[src/rtl/mem_axi_traffic_gen.sv]
// mem_axi_traffic_gen: AXI-MM write-then-readback traffic generator.
// Writes num_bursts INCR bursts of a seed-derived pattern, reads them back
// and counts mismatching beats. Only one transaction is outstanding.
//
// Optional build macro: MEM_TG_RESP_CHECK_EN
//   defined   -> every non-OKAY bresp/rresp also bumps err_cnt
//   undefined -> responses are ignored and no response-check logic exists
//
// Handshake rule on every channel: a beat transfers on the rising clk edge
// where valid and ready are both high; the source holds valid and its
// payload unchanged until that edge.
module mem_axi_traffic_gen #(
  parameter int ADDR_W    = 32,
  parameter int DATA_W    = 512,
  parameter int ID_W      = 8,
  parameter int BURST_LEN = 4
) (
  input  logic                  clk,
  input  logic                  reset,
  input  logic                  start,
  input  logic [ADDR_W-1:0]     base_addr,
  input  logic [15:0]           num_bursts,
  input  logic [31:0]           seed,
  output logic                  busy,
  output logic                  done,
  output logic                  pass,
  output logic [15:0]           err_cnt,
  output logic [2:0]            dbg_state,
  // AW
  output logic                  awvalid,
  input  logic                  awready,
  output logic [ID_W-1:0]       awid,
  output logic [ADDR_W-1:0]     awaddr,
  output logic [7:0]            awlen,
  output logic [2:0]            awsize,
  output logic [1:0]            awburst,
  // W
  output logic                  wvalid,
  input  logic                  wready,
  output logic [DATA_W-1:0]     wdata,
  output logic [DATA_W/8-1:0]   wstrb,
  output logic                  wlast,
  // B
  input  logic                  bvalid,
  output logic                  bready,
  input  logic [ID_W-1:0]       bid,
  input  logic [1:0]            bresp,
  // AR
  output logic                  arvalid,
  input  logic                  arready,
  output logic [ID_W-1:0]       arid,
  output logic [ADDR_W-1:0]     araddr,
  output logic [7:0]            arlen,
  output logic [2:0]            arsize,
  output logic [1:0]            arburst,
  // R
  input  logic                  rvalid,
  output logic                  rready,
  input  logic [ID_W-1:0]       rid,
  input  logic [DATA_W-1:0]     rdata,
  input  logic [1:0]            rresp,
  input  logic                  rlast
);

  typedef enum logic [2:0] {
    IDLE  = 3'd0,
    WR_AW = 3'd1,
    WR_W  = 3'd2,
    WR_B  = 3'd3,
    RD_AR = 3'd4,
    RD_R  = 3'd5,
    DONE  = 3'd6
  } state_t;

  localparam logic [7:0]        AXLEN       = 8'(BURST_LEN - 1);
  localparam logic [2:0]        AXSIZE      = 3'($clog2(DATA_W / 8));
  localparam logic [ADDR_W-1:0] BURST_BYTES = ADDR_W'(BURST_LEN * (DATA_W / 8));

  state_t              r_state;
  state_t              w_next;
  logic [ADDR_W-1:0]   r_base;
  logic [ADDR_W-1:0]   r_addr;
  logic [15:0]         r_num;
  logic [15:0]         r_burst_cnt;
  logic [31:0]         r_seed;
  logic [31:0]         r_beat_idx;
  logic [7:0]          r_beat_in_burst;
  logic                r_awvalid;
  logic                r_arvalid;
  logic                r_pass;
  logic [15:0]         r_err;

  logic                w_more;
  logic                w_wlast;
  logic [31:0]         w_word;
  logic [DATA_W-1:0]   w_pattern;
  logic [1:0]          w_err_inc;
  logic [16:0]         w_err_sum;
  logic                w_unused_ok;

  // Another burst follows the one currently finishing.
  assign w_more    = (r_burst_cnt + 16'd1) < r_num;
  assign w_word    = r_seed + r_beat_idx;
  assign w_pattern = {(DATA_W/32){w_word}};
  assign w_wlast   = (r_state == WR_W) && (r_beat_in_burst == AXLEN);

  // State register.
  always_ff @(posedge clk or posedge reset) begin
    if (reset) r_state <= IDLE;
    else       r_state <= w_next;
  end

  // Next-state decode.
  always_comb begin
    w_next = r_state;
    case (r_state)
      IDLE:    if (start) w_next = (num_bursts == 16'd0) ? DONE : WR_AW;
      WR_AW:   if (r_awvalid && awready) w_next = WR_W;
      WR_W:    if (w_wlast && wready) w_next = WR_B;
      WR_B:    if (bvalid) w_next = w_more ? WR_AW : RD_AR;
      RD_AR:   if (r_arvalid && arready) w_next = RD_R;
      RD_R:    if (rvalid && rlast) w_next = w_more ? RD_AR : DONE;
      DONE:    w_next = IDLE;
      default: w_next = IDLE;
    endcase
  end

  // Address valids rise one cycle after entering the address state and drop on acceptance.
  always_ff @(posedge clk or posedge reset) begin
    if (reset) begin
      r_awvalid <= 1'b0;
      r_arvalid <= 1'b0;
    end else begin
      r_awvalid <= (r_state == WR_AW) && !(r_awvalid && awready);
      r_arvalid <= (r_state == RD_AR) && !(r_arvalid && arready);
    end
  end

  // Run parameters, burst address and beat counters.
  always_ff @(posedge clk or posedge reset) begin
    if (reset) begin
      r_base          <= '0;
      r_addr          <= '0;
      r_num           <= '0;
      r_seed          <= '0;
      r_burst_cnt     <= '0;
      r_beat_idx      <= '0;
      r_beat_in_burst <= '0;
    end else begin
      case (r_state)
        IDLE: if (start) begin
          r_base          <= base_addr;
          r_addr          <= base_addr;
          r_num           <= num_bursts;
          r_seed          <= seed;
          r_burst_cnt     <= '0;
          r_beat_idx      <= '0;
          r_beat_in_burst <= '0;
        end
        WR_W: if (wready) begin
          r_beat_idx      <= r_beat_idx + 32'd1;
          r_beat_in_burst <= w_wlast ? 8'd0 : r_beat_in_burst + 8'd1;
        end
        WR_B: if (bvalid) begin
          if (w_more) begin
            r_burst_cnt <= r_burst_cnt + 16'd1;
            r_addr      <= r_addr + BURST_BYTES;
          end else begin
            // Read-back restarts from the first burst and the first pattern word.
            r_burst_cnt <= '0;
            r_addr      <= r_base;
            r_beat_idx  <= '0;
          end
        end
        RD_R: if (rvalid) begin
          r_beat_idx <= r_beat_idx + 32'd1;
          if (rlast && w_more) begin
            r_burst_cnt <= r_burst_cnt + 16'd1;
            r_addr      <= r_addr + BURST_BYTES;
          end
        end
        default: ;
      endcase
    end
  end

`ifdef MEM_TG_RESP_CHECK_EN
  // Error events this cycle: read data mismatch plus non-OKAY responses.
  always_comb begin
    w_err_inc = 2'd0;
    if ((r_state == RD_R) && rvalid && (rdata != w_pattern)) w_err_inc = w_err_inc + 2'd1;
    if ((r_state == RD_R) && rvalid && (rresp != 2'b00))     w_err_inc = w_err_inc + 2'd1;
    if ((r_state == WR_B) && bvalid && (bresp != 2'b00))     w_err_inc = w_err_inc + 2'd1;
  end
  assign w_unused_ok = ^{bid, rid};
`else
  // Error events this cycle: read data mismatch only.
  always_comb begin
    w_err_inc = 2'd0;
    if ((r_state == RD_R) && rvalid && (rdata != w_pattern)) w_err_inc = 2'd1;
  end
  assign w_unused_ok = ^{bid, rid, bresp, rresp};
`endif

  assign w_err_sum = {1'b0, r_err} + {15'd0, w_err_inc};

  // Saturating error counter, cleared by an accepted start.
  always_ff @(posedge clk or posedge reset) begin
    if (reset)                            r_err <= '0;
    else if ((r_state == IDLE) && start)  r_err <= '0;
    else if (w_err_inc != 2'd0)           r_err <= w_err_sum[16] ? 16'hFFFF : w_err_sum[15:0];
  end

  // Pass verdict latched in DONE and held until the next accepted start.
  always_ff @(posedge clk or posedge reset) begin
    if (reset)                            r_pass <= 1'b0;
    else if ((r_state == IDLE) && start)  r_pass <= 1'b0;
    else if (r_state == DONE)             r_pass <= (r_err == 16'd0);
  end

  assign busy      = (r_state != IDLE);
  assign done      = (r_state == DONE);
  assign pass      = (r_state == DONE) ? (r_err == 16'd0) : r_pass;
  assign err_cnt   = r_err;
  assign dbg_state = r_state;

  assign awvalid = r_awvalid;
  assign awid    = '0;
  assign awaddr  = r_addr;
  assign awlen   = r_awvalid ? AXLEN  : 8'd0;
  assign awsize  = r_awvalid ? AXSIZE : 3'd0;
  assign awburst = r_awvalid ? 2'b01  : 2'b00;

  assign wvalid  = (r_state == WR_W);
  assign wdata   = w_pattern;
  assign wstrb   = {(DATA_W/8){r_state == WR_W}};
  assign wlast   = w_wlast;

  assign bready  = (r_state == WR_B);

  assign arvalid = r_arvalid;
  assign arid    = '0;
  assign araddr  = r_addr;
  assign arlen   = r_arvalid ? AXLEN  : 8'd0;
  assign arsize  = r_arvalid ? AXSIZE : 3'd0;
  assign arburst = r_arvalid ? 2'b01  : 2'b00;

  assign rready  = (r_state == RD_R);

endmodule

[config.mk]
export PLATFORM = ihp-sg13g2
export DESIGN_NAME = mem_axi_traffic_gen
export DESIGN_NICKNAME = d
export VERILOG_FILES = /design/src/rtl/mem_axi_traffic_gen.sv
export SDC_FILE = /design/constraint.sdc
export NUM_CORES = 1
export LEC_CHECK = 0
export ABC_CLOCK_PERIOD_IN_PS = 5290
export BUFFER_PORTS_ARGS = -buffer_cell sg13g2_buf_2
export CAP_MARGIN = 20
export CORE_AREA = 20 20 434 437
export DETAILED_ROUTE_END_ITERATION = 6
export DIE_AREA = 0 0 454 457
export GPL_ROUTABILITY_DRIVEN = 0
export PLACE_DENSITY_LB_ADDON = 0.15
export SYNTH_ARGS = -nofsm -noshare
export SYNTH_HDL_FRONTEND = slang
export SYNTH_SLANG_ARGS = --single-unit
[constraint.sdc]
create_clock -name clk -period 5.29 [get_ports clk]
set_clock_uncertainty 0.2 [all_clocks]
set_input_delay 1.058 -clock clk [delete_from_list [all_inputs] [get_ports clk]]
set_output_delay 1.058 -clock clk [all_outputs]
set_load 0.01 [all_outputs]
== Word level (Yosys, flattened, before mapping) ==
Index checks and enable logic that the tools add are counted.
Storage, ports and cells
  output and inout port bits: 710
  bits of input ports: 621
  word-level logic and storage cells: 108
  flip-flop bits (word level): 190
Cells by class
  add/subtract/negate cells: 6
  equal/unequal tests: 18
  reduce and logical (&&, ||, !) cells: 27
  magnitude comparators: 1
  multiplexer cells: 44
Operators by type and width (count)
  $ne A512 B512 Y1: 1
  $mux W32: 10
  $mux W16: 8
  $pmux W32 S4: 1
  $pmux W32 S3: 1
  $pmux W16 S3: 1
  $add A32 B1 Y32 const B: 1
  $add A32 B32 Y32: 1
  $add A32 B9 Y32 const B: 1
  $logic_not A16 Y1: 2
  $mux W3: 10
  $mux W8: 3
  $pmux W3 S6: 1
  $add A16 B2 Y17: 1
  $add A16 B1 Y16 const B: 1
  $lt A16 B16 Y1: 1
  $pmux W8 S2: 1
  $ne A2 B2 Y1 const B: 6
  $reduce_and A6 Y1: 2
  $logic_and A1 B1 Y1: 11
  $eq A3 B3 Y1 const B: 3
  $add A8 B1 Y8 const B: 1
  $eq A8 B2 Y1 const B: 1
  $ne A2 B1 Y1 const B: 4
  12 further kinds: 23

== Longest topological paths before layout ==
  depth after elaboration: 8
  gate-level depth with buffers: 20
  depth with buffers taken out: 14

== Least setup slack after synthesis ==
No wires, ideal clock.
  path type: input to register
  start: input port rdata[113]
  end: register r_err[8], in the netlist err_cnt[8]
  path buffers: 2
  setup time: 140 ps
  data required time: 4950 ps
  stages on the path: 15
  slack: 1982 ps
  arrival time: 2969 ps
  cells stage by stage: nand4_1 > or4_1 > mux2_1 > a221oi_1 > nand4_1 > nor4_1 > nand4_1 > or4_1 > nor4_1 > and4_1 > nand4_1 > buf_4 > buf_8 > and2_1 > a221oi_1
Between the ends
  longest elaborated chain between the ends: 7
  elaborated cells on any way between the ends: 9
  those cells by class: 1 x add/sub; 1 x eq/ne; 4 x mux; 3 x reduce/logical
Ends and longest elaborated chain
  start: declaration: RTL line 60  | input logic [DATA_W-1:0] rdata,
  $ne A512 B512 Y1 (*): RTL line 200  | if ((r_state == RD_R) && rvalid && (rdata != w_pattern)) w_err_inc = 2'd1;
  $logic_and A1 B1 Y1 (*): RTL line 200
  $mux W1 (*): RTL line 200
  $add A16 B2 Y17: RTL line 205  | assign w_err_sum = {1'b0, r_err} + {15'd0, w_err_inc};
  $mux W16 (2 in series): RTL line 211  | else if (w_err_inc != 2'd0) r_err <= w_err_sum[16] ? 16'hFFFF : w_err_sum[15:0];
  $mux W16: RTL line 210  | else if ((r_state == IDLE) && start) r_err <= '0;
  end signal: assignment: RTL line 211
  end: declaration: RTL line 91  | logic [15:0] r_err;
Every way passes the cells marked *; elsewhere a longest branch is shown, timed or not. The select of a mux whose other input is x is not followed.
A chain may end at the register's enable or synchronous reset.

== Final worst setup path ==
  start: register r_beat_idx[1]
  end: output port wdata[92]
Between the ends
  longest elaborated chain between the ends: 1
Ends and longest elaborated chain
  start: declaration: RTL line 86  | logic [31:0] r_beat_idx;
  start signal: assignment: RTL line 161  | r_beat_idx <= r_beat_idx + 32'd1;
  start signal: assignment: RTL line 176  | r_beat_idx <= r_beat_idx + 32'd1;
  $add A32 B32 Y32: RTL line 103  | assign w_word = r_seed + r_beat_idx;
  end: declaration: RTL line 40  | output logic [DATA_W-1:0] wdata,
Every way passes these cells.

==> out/metrics.yaml <==
global_route:
  initial_antenna_violation_count: 0
  grt_pass1_vias: 21400
  grt_start_max_net_pins: 17
  grt_pass1_wl_mm: 191
  gr-usage-all-layers_pct: 8.38
  global_route.overflow_total: 0
synth:
  synth.ff_latch_count: 190
  synth_top_cell_by_area: "sg13g2_dfrbpq_1"
  synth_area_leaders: "sg13g2_dfrbpq_1, sg13g2_buf_1, sg13g2_o21ai_1"
  synth_sequential_area_ratio_pct: 27.8
  synthDistinctLibCells: 37
  synth_top_cell_area_share_pct: 27.8
  syn-cell-area_um2: 33500
  synthesis.area_per_instance_um2: 12.3
  synthesis.instances: 2717
  yosys_warnings: 1
  synth_ff_type: "sg13g2_dfrbpq_1"
cts:
  cts_root_buffer: "sg13g2_buf_16"
  cts-htree-levels: 5
  cts-buffers-inserted: 49
  ctsHoldBuffers: 0
  postCtsSetupBuffers: 0
  cts.sink_count: 190
  clock_tree_from_tritoncts: "built"
  cts.repair.resized: 0
  clkSlewWorstSetupHoldPaths_ns: 0.02
  cts_buffer_depth: 3
  clock_latency_of_the_later_clocked_register_in_the_worst_skew_pair_ns: 0.32
timing:
  grt_setup_unrepaired: "no"
  slew-limit-headroom_pct: 72.9
  total_negative_setup_slack_ns: 0
  final_critical_path_setup_slack_ns: 0.944
  worst_hold_margin_ns: 0.0949
  maxClockFrequency_mhz: 230
  fanout_violations: 1
  timing.final.max_slew_violations: 0
  report.final.hold_viol_count: 0
  timing.final.crit_period_ns: 4.35
  min_period_over_period_pct: 82.2
  worst-slew-pin-transition_ns: 0.679
  setup_viol: 0
critical_path:
  critPathLaunchType: "flop"
  worst_path_cell_with_the_longest_stage_delay: "sg13g2_nand4_1"
  critical_path.cell_chain: "a22oi_1 -> nor4_2 -> o21ai_1 -> nand4_1 -> nand4_1 -> buf_1 -> a221oi_1 -> nor3_1 -> a21oi_1 -> xor2_1 -> inv_1 -> buf_1 -> buf_1 -> buf_2"
  critical-path-top-delay-family: "simple AND/OR/NAND/NOR gates"
  critPathMostFrequentCell: "sg13g2_buf_1"
  worstSetupStartpoint: "r_beat_idx[1]$_DFFE_PP0P_"
  worstPathBufferInverterCount: 5
  critical_path_sink_type: "primary output"
  timing.critical_path.arrival_ns: 3.09
  rrSetupSlack_ns: 1.53
  timing.critical_path.fanout_max: 8
  rr_startpoint: "r_burst_cnt[4]$_DFFE_PP0P_"
  critical-path-max-stage-delay_ns: 0.36
  criticalPathCategory: "flop to primary output"
  timing.critical_path.required_ns: 4.03
placement:
  io_buffers: 1278
  placement.cell_area_um2: 40300
  dp_hpwl_mm: 125
  placed_cells: 3394
  preCtsSetupSlack_ns: 0.744
power_and_ir_drop:
  power.ir.vdd_worst_uv: 8480
  power-per-cell-area_nw_per_um2: 248
  static-leakage-power_nw: 8180
cells_and_area:
  num_antenna_cells: 0
  final_cell_count_no_fill: 3445
  layout_commonest_cell: "sg13g2_buf_2"
  layout.cells.most_common_list: "sg13g2_buf_2, sg13g2_o21ai_1, sg13g2_buf_1"
  post_route_cells_drive_above_1_share_pct: 39.2
  layout-area-overhead-vs-synth_pct: 26.9
  finalInstanceArea_um2: 42500
  layout.nets: 4066
min_path:
  holdCritPathClass: "flop to flop"
  worst_hold_startpoint: "r_beat_in_burst[7]$_DFFE_PP0P_"
drt:
  dr_wl_metal3_mm: 66.5
  wl_per_cell_um: 41.2
  initial_drc_count: 929
  final_antenna_net_count: 0
  wl_metal4_mm: 2.99
  detailed_routing_iterations_pass_1: 4
  detail_route.vias_per_cell: 6.04
  drcViolationCount: 0
  route.vias.total: 20800
  routed_wl_mm: 142
  detail_route.wirelength.metal2_mm: 72.3
die:
  placeableCoreArea_um2: 170000
  top_level_ports: 1331
  die_width_um: 454
  starting_utilization_of_the_core_area_pct: 19.6
  die_h_um: 457
  tapcell.inserted: 0
  fp-row-count: 109
  dieArea_um2: 207000
run_status:
  violations: "fanout limit"
  run_status: "finished, violations left"
run:
  drv.max_cap_violation_count: 0
## layer usage
layer	part of all wire [%]	track usage, %	vias to the layer above
Metal1	-	-	10600
Metal2	51	19.3	9915
Metal3	47	14.3	329
Metal4	2.1	0.303	10
Metal5	0.19	0.0567	-
## worst register-to-register path: stages, from the launching register on
cell             delay [ns]
sg13g2_dfrbpq_1        0.18
sg13g2_buf_1           0.17
sg13g2_and3_1          0.22
sg13g2_nand4_1         0.35
sg13g2_xnor2_1         0.34
sg13g2_nand3_1         0.13
sg13g2_o21ai_1         0.16
sg13g2_a21o_1          0.11
sg13g2_a221oi_1        0.09
sg13g2_nand3b_1        0.32
sg13g2_a21oi_1         0.37
sg13g2_nand2_1         0.59
sg13g2_buf_1           0.28
sg13g2_o21ai_1         0.08
sg13g2_o21ai_1         0.07
## cell families after synthesis
family / count (synthesis) / share of synthesized area [%]
multiplexers: 102 / 5.53
buffers and inverters: 926 / 21.0
AO/OA/AOI/OAI: 437 / 13.5
XOR/XNOR: 84 / 3.64
flip-flops: 190 / 27.8
other: 1 / 0.0217
AND/OR/NAND/NOR: 977 / 28.5
## stage by stage
| step | utilization (%) | power, W |
|---|---|---|
| after floorplan | - | 0.00639 |
| after global placement | 23.6 | 0.00874 |
| after detailed placement | 23.6 | 0.00866 |
| after CTS | 24.9 | 0.0106 |
| after global routing | 24.9 | 0.0111 |
| final | 24.9 | 0.0105 |
## power by group
group / total [W] / switching [W] / internal [W]
Sequential: 0.00294 / 0.000350 / 0.00259
Clock: 0.00192 / 0.000568 / 0.00134
Combinational: 0.00567 / 0.00330 / 0.00237
Total: 0.0105 / 0.00421 / 0.00631
## final timing paths
check | to | cells past startpoint
setup / recovery | wdata[92] | 14
hold / removal | r_beat_in_burst[7]$_DFFE_PP0P_ | 1
setup reg to reg | r_beat_idx[23]$_DFFE_PP0P_ | 14
hold reg to reg | r_beat_in_burst[7]$_DFFE_PP0P_ | 1
max in group asynchronous | r_seed[18]$_DFFE_PP0P_ | 5
min in group asynchronous | r_burst_cnt[7]$_DFFE_PP0P_ | 2
## sequential cells by signal, indices dropped and copies added (netlist names)
| register | cells |
|---|---|
| dbg_state | 3 |
| awvalid | 1 |
| err_cnt | 16 |
| r_beat_idx | 32 |
| r_seed | 32 |
| r_beat_in_burst | 8 |
| araddr | 32 |
| r_pass | 1 |
| r_num | 16 |
| arvalid | 1 |
| r_base | 32 |
| r_burst_cnt | 16 |
## cell type report
class / count / area [um2]
fillers: 12200 / 128000
multi-input cells: 1600 / 17100
repair buffers: 1489 / 13100
flip-flops and latches: 190 / 9310
clock buffers: 49 / 2220
inverters: 83 / 454
tie cells: 32 / 232
clock inverters: 2 / 10.9
## synth_stat cells (19+ instances only)
| cell type | instances |
|---|---|
| sg13g2_buf_1 | 739 |
| sg13g2_o21ai_1 | 220 |
| sg13g2_dfrbpq_1 | 190 |
| sg13g2_nand4_1 | 178 |
| sg13g2_nor4_1 | 177 |
| sg13g2_nand2_1 | 136 |
| sg13g2_nor2_1 | 121 |
| sg13g2_mux2_1 | 102 |
| sg13g2_a21oi_1 | 85 |
| sg13g2_inv_1 | 82 |
| sg13g2_buf_2 | 70 |
| sg13g2_a221oi_1 | 68 |
| sg13g2_nand3_1 | 61 |
| sg13g2_nor3_1 | 59 |
| sg13g2_and2_1 | 58 |
| sg13g2_xnor2_1 | 52 |
| sg13g2_nand2b_1 | 43 |
| sg13g2_a21o_1 | 32 |
| sg13g2_xor2_1 | 32 |
| sg13g2_and4_1 | 28 |
| sg13g2_a22oi_1 | 27 |
| sg13g2_buf_4 | 25 |
| sg13g2_or2_1 | 25 |
| sg13g2_and3_1 | 19 |
| sg13g2_nor2b_1 | 19 |
Power figures use the tool's default switching activity.
